`src/rtl/flit_sink.sv`:
```
// ---------------------------------------------------------------------------
// flit_sink
//
// Terminates a flit stream and collects traffic statistics. A small IDLE/BODY
// framing FSM tracks packets (HEAD, DATA*, TAIL). Framing and virtual-channel
// errors are counted. Flits are always accepted; there is no back-pressure.
//
// Configuration macro: FLIT_SINK_TOGGLE_EN
//   defined   -> tgl_cnt accumulates payload bit toggles between consecutive
//                valid flits
//   undefined -> tgl_cnt is tied to 0 and no history/popcount logic exists
//
// Width and type-code macros normally come from define_temp.v. The defaults
// below apply only when that file has not been included first.
//
// Ports:
//   clk       rising-edge clock
//   rst_      asynchronous reset, active-low
//   idata     flit; type in idata[`DATAW:`DATAW-2], payload below it
//   ivalid    flit qualifier
//   ivch      flit virtual channel
//   enable    measurement window; statistics counters advance only while high
//   clear     synchronous clear of counters, error state and framing state
//   busy      packet in progress
//   pkt_cnt   packets closed by a TAIL
//   flit_cnt  valid flits accepted
//   act_cnt   cycles with ivalid=1 while enable=1
//   cyc_cnt   cycles with enable=1
//   last_len  flit count of the last completed packet (HEAD and TAIL included)
//   last_dst  idata[31:0] of the last HEAD
//   err_cnt   framing errors (saturating)
//   err       sticky error flag
//   tgl_cnt   payload bit toggles between consecutive valid flits
// ---------------------------------------------------------------------------
`ifndef DATAW
`define DATAW 63
`endif
`ifndef DATAW_P1
`define DATAW_P1 64
`endif
`ifndef VCHW
`define VCHW 1
`endif
`ifndef VCHW_P1
`define VCHW_P1 2
`endif
`ifndef TYPE_NONE
`define TYPE_NONE 3'd0
`endif
`ifndef TYPE_HEAD
`define TYPE_HEAD 3'd1
`endif
`ifndef TYPE_DATA
`define TYPE_DATA 3'd2
`endif
`ifndef TYPE_TAIL
`define TYPE_TAIL 3'd3
`endif

module flit_sink (
    input  logic                 clk,
    input  logic                 rst_,
    input  logic [`DATAW_P1-1:0] idata,
    input  logic                 ivalid,
    input  logic [`VCHW_P1-1:0]  ivch,
    input  logic                 enable,
    input  logic                 clear,
    output logic                 busy,
    output logic [31:0]          pkt_cnt,
    output logic [31:0]          flit_cnt,
    output logic [31:0]          act_cnt,
    output logic [31:0]          cyc_cnt,
    output logic [15:0]          last_len,
    output logic [31:0]          last_dst,
    output logic [15:0]          err_cnt,
    output logic                 err,
    output logic [31:0]          tgl_cnt
);

    localparam int PAYW = `DATAW - 2;

    typedef enum logic {
        ST_IDLE = 1'b0,
        ST_BODY = 1'b1
    } state_t;

    state_t r_state;
    state_t w_state_nxt;

    logic [2:0]          w_type;
    logic                w_is_head;
    logic                w_is_data;
    logic                w_is_tail;
    logic                w_vch_bad;

    logic                w_head_evt;
    logic                w_data_evt;
    logic                w_tail_evt;
    logic                w_err_evt;

    logic [15:0]         r_len;
    logic [15:0]         w_len_inc;
    logic [`VCHW_P1-1:0] r_vch;

    logic [31:0]         r_pkt_cnt;
    logic [31:0]         r_flit_cnt;
    logic [31:0]         r_act_cnt;
    logic [31:0]         r_cyc_cnt;
    logic [15:0]         r_last_len;
    logic [31:0]         r_last_dst;
    logic [15:0]         r_err_cnt;
    logic                r_err;

    assign w_type    = idata[`DATAW:`DATAW-2];
    assign w_is_head = (w_type == `TYPE_HEAD);
    assign w_is_data = (w_type == `TYPE_DATA);
    assign w_is_tail = (w_type == `TYPE_TAIL);
    assign w_vch_bad = (ivch != r_vch);
    assign w_len_inc = (r_len == 16'hFFFF) ? r_len : r_len + 16'd1;

    // -----------------------------------------------------------------------
    // FSM: state register (clear forces IDLE ahead of any flit)
    // -----------------------------------------------------------------------
    // NOTE: sequential state uses non-blocking assignments so every flop
    // samples pre-edge values regardless of process ordering.
    always_ff @(posedge clk or negedge rst_) begin
        if (!rst_) begin
            r_state <= ST_IDLE;
        end else if (clear) begin
            r_state <= ST_IDLE;
        end else begin
            r_state <= w_state_nxt;
        end
    end

    // FSM: next state. A HEAD in BODY restarts the packet, so BODY is kept.
    always_comb begin
        w_state_nxt = r_state;
        if (ivalid) begin
            case (r_state)
                ST_IDLE: if (w_is_head) w_state_nxt = ST_BODY;
                ST_BODY: if (w_is_tail) w_state_nxt = ST_IDLE;
                default: w_state_nxt = ST_IDLE;
            endcase
        end
    end

    // FSM: per-flit event strobes. Any type code other than HEAD/DATA/TAIL is
    // handled like NONE. Every path raises at most one error strobe.
    // NOTE: every output gets a default first so no path infers a latch.
    always_comb begin
        w_head_evt = 1'b0;
        w_data_evt = 1'b0;
        w_tail_evt = 1'b0;
        w_err_evt  = 1'b0;
        if (ivalid) begin
            case (r_state)
                ST_IDLE: begin
                    if (w_is_head) w_head_evt = 1'b1;
                    else           w_err_evt  = 1'b1;
                end
                ST_BODY: begin
                    if (w_is_head) begin
                        // Truncated packet: count it, then start the new one.
                        w_err_evt  = 1'b1;
                        w_head_evt = 1'b1;
                    end else if (w_is_data) begin
                        w_data_evt = 1'b1;
                        w_err_evt  = w_vch_bad;
                    end else if (w_is_tail) begin
                        w_tail_evt = 1'b1;
                        w_err_evt  = w_vch_bad;
                    end else begin
                        w_err_evt  = 1'b1;
                    end
                end
                default: w_err_evt = 1'b0;
            endcase
        end
    end

    // -----------------------------------------------------------------------
    // Packet tracking and statistics
    // Framing state, last_len/last_dst and the sticky err flag follow the
    // traffic at all times; only the counters honour the enable window.
    // -----------------------------------------------------------------------
    always_ff @(posedge clk or negedge rst_) begin
        if (!rst_) begin
            r_len      <= '0;
            r_vch      <= '0;
            r_pkt_cnt  <= '0;
            r_flit_cnt <= '0;
            r_act_cnt  <= '0;
            r_cyc_cnt  <= '0;
            r_last_len <= '0;
            r_last_dst <= '0;
            r_err_cnt  <= '0;
            r_err      <= 1'b0;
        end else if (clear) begin
            r_len      <= '0;
            r_vch      <= '0;
            r_pkt_cnt  <= '0;
            r_flit_cnt <= '0;
            r_act_cnt  <= '0;
            r_cyc_cnt  <= '0;
            r_last_len <= '0;
            r_last_dst <= '0;
            r_err_cnt  <= '0;
            r_err      <= 1'b0;
        end else begin
            if (w_head_evt) begin
                r_len      <= 16'd1;
                r_vch      <= ivch;
                r_last_dst <= idata[31:0];
            end else if (w_data_evt) begin
                r_len <= w_len_inc;
            end

            if (w_tail_evt) r_last_len <= w_len_inc;
            if (w_err_evt)  r_err      <= 1'b1;

            if (enable) begin
                r_cyc_cnt <= r_cyc_cnt + 32'd1;
                if (ivalid) begin
                    r_act_cnt  <= r_act_cnt + 32'd1;
                    r_flit_cnt <= r_flit_cnt + 32'd1;
                end
                if (w_tail_evt) r_pkt_cnt <= r_pkt_cnt + 32'd1;
                if (w_err_evt && (r_err_cnt != 16'hFFFF)) begin
                    r_err_cnt <= r_err_cnt + 16'd1;
                end
            end
        end
    end

    assign busy     = (r_state == ST_BODY);
    assign pkt_cnt  = r_pkt_cnt;
    assign flit_cnt = r_flit_cnt;
    assign act_cnt  = r_act_cnt;
    assign cyc_cnt  = r_cyc_cnt;
    assign last_len = r_last_len;
    assign last_dst = r_last_dst;
    assign err_cnt  = r_err_cnt;
    assign err      = r_err;

    // -----------------------------------------------------------------------
    // Payload toggle counter
    // -----------------------------------------------------------------------
`ifdef FLIT_SINK_TOGGLE_EN
    logic [PAYW-1:0] r_hist;
    logic            r_hist_vld;
    logic [31:0]     r_tgl_cnt;
    logic [PAYW-1:0] w_diff;
    logic [31:0]     w_tgl_pop;

    assign w_diff = idata[PAYW-1:0] ^ r_hist;

    always_comb begin
        w_tgl_pop = '0;
        for (int i = 0; i < PAYW; i++) begin
            w_tgl_pop = w_tgl_pop + {31'd0, w_diff[i]};
        end
    end

    // History follows every valid flit; only the accumulation is gated.
    always_ff @(posedge clk or negedge rst_) begin
        if (!rst_) begin
            r_hist     <= '0;
            r_hist_vld <= 1'b0;
            r_tgl_cnt  <= '0;
        end else if (clear) begin
            r_hist     <= '0;
            r_hist_vld <= 1'b0;
            r_tgl_cnt  <= '0;
        end else if (ivalid) begin
            r_hist     <= idata[PAYW-1:0];
            r_hist_vld <= 1'b1;
            if (enable && r_hist_vld) r_tgl_cnt <= r_tgl_cnt + w_tgl_pop;
        end
    end

    assign tgl_cnt = r_tgl_cnt;
`else
    // Upper payload bits only feed the toggle logic.
    logic w_unused_payload;
    assign w_unused_payload = ^idata[PAYW-1:32];
    assign tgl_cnt = '0;
`endif

endmodule
```
`config.mk`:
```
export PLATFORM = ihp-sg13g2
export DESIGN_NAME = flit_sink
export DESIGN_NICKNAME = d
export VERILOG_FILES = /design/src/rtl/flit_sink.sv
export SDC_FILE = /design/constraint.sdc
export NUM_CORES = 1
export LEC_CHECK = 0
export CAP_MARGIN = 40
export CORE_ASPECT_RATIO = 0.6
export CORE_MARGIN = 20
export CORE_UTILIZATION = 57
export DETAILED_ROUTE_END_ITERATION = 12
export DONT_BUFFER_PORTS = 1
export PLACE_DENSITY = 0.76
export SLEW_MARGIN = 5
export SYNTH_ARGS = -nofsm -noshare
export SYNTH_HDL_FRONTEND = slang
export SYNTH_SLANG_ARGS = --single-unit
export TNS_END_PERCENT = 100
```
`constraint.sdc`:
```
create_clock -name clk -period 3.3 [get_ports clk]
set_input_delay 0.66 -clock clk [delete_from_list [all_inputs] [get_ports clk]]
set_output_delay 0.66 -clock clk [all_outputs]
set_load 0.01 [all_outputs]
```
==> metrics.txt, run 1 <==
synthesized cell area 20100 µm²; final setup TNS 0 ps; max-slew violation count 0; DR vias 8122; htree depth 2; Metal4 Use GR 0%; nets 1248; Avg Vias per Cell 6.90; DIE WIDTH 282 µm; RSZ-0062 raised after global routing false; hold path cells 2; GRT Metal2 Usage 23.1%; gpl congestion 0.577; CP Data Arrival Time 2000 ps; Setup Crit Path Kind in2reg; maximum vdd drop 3350 µV; area of all placed cells without fillers 20700 µm²; Post-CTS Setup Bufs 0; CTS Sinks 212; core area 33800 µm²; cell taking the most area after synthesis dfrbpq_1; Switch Pwr 0.000798 W; vias in the first global route 8299; post-synth cell types 34; max-cap viol count 0; Die Y 185 µm; Slowest-stage cell, CP nand3_1; Final setup viols 0; top-area cell type share of the netlist area 51.7%; post-DP HPWL 29100 µm; die area 52400 µm²; share of post-route cells with drive strength above 1 4.42%; routing usage on Metal3 16.3%; period utilisation layout 55.9%; fin crit period 1850 ps; CP max stage delay 370 ps; # DRC 0; Slew @ Worst Pin 486 ps; sequential area share after synthesis 51.7%; routed len/inst 33.9 µm; final wirelength 39900 µm; element type at the critical path end register; top cells by area, synth dfrbpq_1 (52%), nor2_1 (4.8%), a21oi_1 (4.5%); Cell Int Power 0.00486 W; largest net degree at the start of global routing 213; Synth Warn # 1; grt ovf 0; starting density of the core 59.4%; row count 37; PwrDens 273 nW/µm²; DRT Pass-1 Iters 4; Critical Path RT 3450 ps; CTS resizes 0; area grow syn2layout 3.28%; Post-Synthesis Cells 1203; Seq pwr share 62.2%; Synth Register Bits 212; TritonCTS clock tree built; clk slew on worst S/H paths 30 ps; Final Hold Vio Count 0; CTS root buffer buf_8; worst-skew pair later-pin latency 290 ps; Static Leak 918 nW; most frequent cells after synthesis dfrbpq_1 (212), nor2_1 (132), nand2_1 (118); Hold Buf Count CTS 0; worst r2r src busy; Diodes inserted 0; max-fanout violation count 0; Cell Area, Placed 19400 µm²; GR Util All Layers 9.66%; power share of the clock group 36.9%; Num CTS Buffers 32; Well Taps 0; status completed; I/O pin count 297; Antenna Nets Post-Route 0; initial antenna violation count 0; Port Buffers 0; ys flop type dfrbpq_1; Sw Share 14.1%; max_slew headroom 80.6%; Design Power 0.00565 W; Max Fclk 0.542 GHz; Avg Cell Area, Syn 16.7 µm²; Logic pwr share 0.9%; Hold Crit Class reg2reg; crit-path cells a21oi_2 -> nor4_2 -> nand3_1 -> buf_1 -> or3_1 -> a21oi_1; cell with the most instances after synthesis dfrbpq_1; Reg2Reg Depth 6; Layout Skew 6.43 ps; R2R Path End pkt_cnt[31]; 1st-iter DRT viols 445; first-pass GRT wire length 60400 µm; Critical Path Fanout Max 188; Hold Path End r_vch[1]; Most Used Layer, Global Route Metal2; hold path start r_vch[1]; CP Launch Type input port; R2R Setup Slk 1460 ps; CTS max path bufs 3
==> metrics by stage <==
stage	setup slack (ps)	hold WS, ps	utilization (%)	instances
2_1_floorplan	1590	280	-	1234
3_3_place_gp	1220	294	57.2	1143
3_5_place_dp	1180	305	57.2	1143
4_1_cts	1440	312	61.3	1177
5_1_grt	1280	330	61.3	1177
6_report	1450	307	61.3	1177
==> cell families after synthesis <==
group	after synthesis	synth area share, %
compound gates	177	8.32
xor+xnor	96	6.94
buf+inv	159	7.02
flops	212	51.7
mux	6	0.542
other cells	1	0.0361
simple gates	552	25.5
==> layout by cell type, fill, tap and decap left out, drive strengths merged <==
cell | synthesis | layout
dfrbpq | 212 | 212
nor2b | 7 | 7
and3 | 12 | 12
nor3 | 38 | 38
and2 | 27 | 27
xnor2 | 36 | 36
a221oi | 4 | 4
or3 | 36 | 36
a21o | 6 | 6
nand2b | 9 | 9
nand4 | 46 | 46
nand3 | 60 | 60
buf | 131 | 73
nor4 | 19 | 19
nor2 | 134 | 134
and4 | 26 | 26
tielo | 1 | 32
nand3b | 5 | 5
nand2 | 118 | 118
o21ai | 64 | 64
inv | 28 | 29
or4 | 1 | 1
mux2 | 6 | 6
or2 | 14 | 14
a21oi | 103 | 103
xor2 | 60 | 60
==> critical path, delay by kind of cell <==
family                 cells  cell delay (ps)
AOI/OAI and AO/OA          2              190
buffers and inverters      1              220
and+or+nand+nor            3              830
==> how the worst max path moves through the flow <==
stage,startpoint,to,cells past startpoint
final,clear,flit_cnt[30],6
after global routing,clear,flit_cnt[30],6
after CTS,busy,pkt_cnt[31],6
after detailed placement,clear,flit_cnt[30],6
after global placement,enable,cyc_cnt[29],6
after floorplan,enable,cyc_cnt[25],10
==> registers in the layout, indices dropped and copies added, names as in the netlist <==
signal	count
act_cnt	32
busy	1
cyc_cnt	32
err	1
err_cnt	16
flit_cnt	32
last_dst	32
last_len	16
pkt_cnt	32
r_len	16
r_vch	2
==> routing by layer <==
| metal | share of wire (%) | routed length (µm) |
|---|---|---|
| Metal5 | 0.020 | 8 |
| Metal4 | 1.0 | 404 |
| Metal3 | 47 | 18600 |
| Metal2 | 52 | 20900 |
==> power by group through the flow <==
stage	Sequential (W)	Combinational (W)	Clock (W)
6_report	0.00352	0.0000536	0.00208
4_1_cts	0.00352	0.0000505	0.00210
5_1_grt	0.00352	0.0000611	0.00218
3_3_place_gp	0.00355	0.0000488	0
3_5_place_dp	0.00355	0.0000502	0
2_1_floorplan	0.00354	0.0000709	0
==> final cells by class <==
type | instances | area [µm²]
clock buffer | 33 | 1390
tie | 32 | 232
sequential | 212 | 10400
multi-input combinational | 831 | 8290
clock inverter | 1 | 10.9
fill | 1698 | 13100
inverter | 28 | 152
timing repair buffer | 40 | 292
No activity file was read; power rests on OpenSTA's default activity.
==> inputs of run 2 (changes only) <==
- PLACE_DENSITY: 0.76 -> 0.79
- clock period: 3.3 -> 1.5 ns (I/O delays scaled with it)
==> run 2 against run 1 <==
Net effect: via count up 3.9%; sequential power up 120%; clock skew grew 3.3 ps; wire length is 2.8% higher; design area increased by 3.6%; register-to-register slack got worse by 1400 ps; clock-buffer cell count stayed put; cell count is 7.3% higher; first-iteration DRC count up 14%; global-route usage grew 0.25 points; highest routed layer is now Metal4.
==> metrics.txt, run 2 (synthesized netlist as in run 1, its figures left out) <==
CP Launch Point pkt_cnt[5]; post-DP HPWL 30600 µm; Static Leak 895 nW; Crit path max-delay family simple AND/OR/NAND/NOR gates; max-fanout violation count 0; Slew @ Worst Pin 409 ps; Cell Area, Placed 20000 µm²; CTS Sinks 212; final wirelength 41000 µm; CTS root buffer buf_8; Layout Skew 9.72 ps; DR vias 8437; initial antenna violation count 0; Seq pwr share 62.2%; max_slew headroom 83.7%; Die Y 185 µm; TritonCTS clock tree built; Well Taps 0; vias in the first global route 8592; htree depth 2; Final setup viols 0; routed len/inst 32.5 µm; worst-skew pair later-pin latency 290 ps; Critical Path RT 1650 ps; fin crit period 1410 ps; Setup Crit Path Kind reg2reg; I/O pin count 297; Critical Path Fanout Max 7; maximum vdd drop 9540 µV; power share of the clock group 36.7%; area of all placed cells without fillers 21500 µm²; Worst path depth 6; Max Fclk 0.711 GHz; PwrDens 578 nW/µm²; Avg Vias per Cell 6.68; Switch Pwr 0.00173 W; gpl congestion 0.559; starting density of the core 59.4%; final setup TNS 0 ps; grt ovf 0; 1st-iter DRT viols 508; DIE WIDTH 282 µm; core area 33800 µm²; R2R Path End pkt_cnt[14]; die area 52400 µm²; most frequent cells in the layout dfrbpq_1 (212), nor2_1 (132), nand2_1 (118); DRT Pass-1 Iters 4; Diodes inserted 0; Hold Crit Class in2reg; crit path to pkt_cnt[14]; CP Data Arrival Time 1560 ps; CTS max path bufs 3; Sw Share 13.9%; Port Buffers 0; nets 1334; Cell Int Power 0.0107 W; RSZ-0062 raised after global routing false; CP Launch Type register; first-pass GRT wire length 62000 µm; area grow syn2layout 7.00%; largest net degree at the start of global routing 213; CP max stage delay 280 ps; Num CTS Buffers 32; period utilisation layout 93.8%; max-cap viol count 0; element type at the critical path end register; crit-path cells and4_1 -> nand4_1 -> or2_1 -> buf_1 -> or3_1 -> a21oi_1; status completed; Antenna Nets Post-Route 0; R2R Setup Slk 90 ps; share of post-route cells with drive strength above 1 5.46%; row count 37; Logic pwr share 1.1%; Final Hold Vio Count 0; worst r2r src pkt_cnt[5]; GR Util All Layers 9.91%; clk slew on worst S/H paths 30 ps; max-slew violation count 0; commonest non-fill, non-tap cell in the layout dfrbpq_1; Reg2Reg Depth 6; Buf/Inv on CP 1; # DRC 0; Slowest-stage cell, CP and4_1
==> run 2: cell count changes in the layout (fill, tap and decap cells not counted), sizes merged <==
cell / before / now
buf: 73 / 159
==> run 2: routing by layer <==
layer / up-vias / global-route usage (%) / routed length [µm]
Metal1: 4309 / - / -
Metal2: 4004 / 23.6 / 21200
Metal3: 124 / 16.8 / 19300
Metal4: 0 / 0.0591 / 589
Metal5: - / 0 / 0
==> run 2: area by class of cell <==
cell class / instances / area (µm²)
Clock inverter: 1 / 10.9
Fill cell: 1613 / 12300
Clock buffer: 33 / 1390
Inverter: 28 / 152
Tie cell: 32 / 232
Multi-Input combinational cell: 831 / 8300
Timing Repair Buffer: 126 / 1030
Sequential cell: 212 / 10400
==> run 2: stage by stage <==
stage | utilization, % | total power (W) | setup WS [ps] | std cells | hold WS (ps)
final | 63.5 | 0.0124 | 92.8 | 1263 | 70.5
after global routing | 63.5 | 0.0127 | 9.84 | 1263 | 75.6
after CTS | 63.3 | 0.0125 | 50.6 | 1257 | 84.0
after detailed placement | 59.2 | 0.00792 | 8.83 | 1223 | 317
after global placement | 59.2 | 0.00792 | 57.4 | 1223 | 297
after floorplan | - | 0.00795 | 154 | 1234 | 280
==> run 2: worst min path at each step <==
stage	start	endpoint	cells after the start
floorplan	r_len[15]	r_len[15]	2
global placement	r_vch[1]	r_vch[1]	2
detailed placement	r_len[15]	r_len[15]	2
CTS	idata[26]	last_dst[26]	2
global route	idata[21]	last_dst[21]	2
finish	clear	last_dst[21]	1
==> run 2: power by group through the flow <==
stage | sequential [W] | clock [W] | combinational (W)
2_1_floorplan | 0.00779 | 0 | 0.000156
3_3_place_gp | 0.00779 | 0 | 0.000128
3_5_place_dp | 0.00779 | 0 | 0.000132
4_1_cts | 0.00773 | 0.00459 | 0.000132
5_1_grt | 0.00773 | 0.00478 | 0.000158
6_report | 0.00773 | 0.00456 | 0.000141
==> run 2: timing repair <==
action | CTS | global route
setup endpoints to repair | 0 | 11
setup buffers | 0 | 6
resized for setup | 0 | 2
hold buffers | 0 | 0
==> inputs of run 3 (changes only) <==
- CTS_BUF_LIST: unset -> sg13g2_buf_8
==> run 3 against run 2 <==
Net effect: register-to-register slack hardly changed; clock power is 34% lower; via count is 0.17% higher; clock-buffer cell count stayed put; global-route usage hardly changed; critical path depth stayed put; total power is 13% lower; setup slack better by 15 ps.
==> metrics.txt, run 3 (synthesized netlist as in run 1, its figures left out) <==
fill cell count 1687; Avg Vias per Cell 6.69; share of post-route cells with drive strength above 1 5.62%; TritonCTS clock tree built; DR vias 8451; largest net degree at the start of global routing 213; I/O pin count 297; sequential cell area 10400 µm²; Final Core Density 61.8%; maximum vdd drop 3910 µV; grt ovf 0; htree depth 2; Port Buffers 0; Final Non-Filler Cells 1264; die area 52400 µm²; Antenna Nets Post-Route 0; nets 1335; area of the multi-input gates 8310 µm²; CP Launch Type register; most frequent cells in the layout dfrbpq_1 (212), nor2_1 (132), nand2_1 (118); PwrDens 519 nW/µm²; Layout Skew 9.27 ps; row count 37; # DRC 0; commonest non-fill, non-tap cell in the layout dfrbpq_1; element type at the critical path end register; Final setup viols 0; clk slew on worst S/H paths 30 ps; vias in the first global route 8563; 1st-iter DRT viols 479; Die Y 185 µm; Final Worst Setup Slack 107 ps; Critical Path RT 1630 ps; final wirelength 40900 µm; RSZ-0062 raised after global routing false; initial antenna violation count 0; area grow syn2layout 4.05%; max_slew headroom 83.8%; core area 33800 µm²; DRT Pass-1 Iters 5; CP Data Arrival Time 1520 ps; max-fanout violation count 0; Critical Path Fanout Max 7; Max Fclk 0.718 GHz; Final Hold Vio Count 0; Setup Crit Path Kind reg2reg; max-cap viol count 0; worst-skew pair later-pin latency 270 ps; CTS Sinks 212; Num CTS Buffers 32; CTS root buffer buf_8; routed len/inst 32.4 µm; final setup TNS 0 ps; gpl congestion 0.559; DIE WIDTH 282 µm; post-DP HPWL 30600 µm; starting density of the core 59.4%; Hold Buf Count CTS 0; Setup Slack @ Placement 8.83 ps; fin crit period 1390 ps; max-slew violation count 0; period utilisation layout 92.8%; Slew @ Worst Pin 406 ps; CTS max path bufs 3; Static Leak 906 nW; Hold Slack 102 ps; Post-Place Cells 1223; Diodes inserted 0; GR Util All Layers 9.88%; Hold Crit Class in2reg; Well Taps 0; status completed; first-pass GRT wire length 61900 µm
run 3: changes by cell type in the layout (fill, tap and decap cells not counted), sizes merged:
cell,before,now
buf,159,160
run 3: path summary, 6_finish.rpt:
path | from | to | slack (ps) | depth (start not counted)
min reg2reg | r_vch[0] | r_vch[0] | 320 | 2
max | pkt_cnt[2] | pkt_cnt[14] | 110 | 6
max reg2reg | pkt_cnt[2] | pkt_cnt[14] | 110 | 6
min | clear | last_dst[21] | 100 | 1
max in group asynchronous | rst_ | err_cnt[2] | 1020 | 0
min in group asynchronous | rst_ | act_cnt[9] | 150 | 0
run 3: repair_timing:
| action | CTS | global route |
|---|---|---|
| endpoints found under the hold margin | 0 | 0 |
| setup buffers | 0 | 7 |
| resized for setup | 0 | 4 |
| endpoints found under the setup margin | 0 | 14 |
run 3: final cells by class:
cell class              instances  area share, %
flip-flops and latches        212           49.7
multi-input cells             831           39.7
repair buffers                127           4.96
clock buffers                  33           3.72
tie cells                      32           1.11
inverters                      28          0.729
clock inverters                 1         0.0521
run 3: critical path, cell delays in order (launching register included):
cell and delay, ps:
dfrbpq_1 250, and4_2 260, nand4_1 170, or2_1 200, buf_1 140, or3_1 160, a21oi_1 80
run 3: per-stage QoR:
stage / area [µm²] / power [W]
after global placement: 20000 / 0.00792
final: 20900 / 0.0109
after detailed placement: 20000 / 0.00792
after global routing: 20900 / 0.0111
after CTS: 20800 / 0.0109
after floorplan: 20300 / 0.00795
run 3: layer usage:
metal   vias to the layer above  share of wire (%)  wire [µm]  GRT usage (%)
Metal5                        -                  0          0              0
Metal4                        0                1.3        542         0.0591
Metal3                      115                 47      19200           16.8
Metal2                     4014                 52      21200           23.5
Metal1                     4322                  -          -              -
run 3: power breakdown:
part           switching (W)  internal, W  total, W
sequential         0.0000262      0.00769   0.00771
combinational      0.0000954    0.0000453  0.000141
clock                0.00137      0.00163   0.00300
total                0.00149      0.00936    0.0109
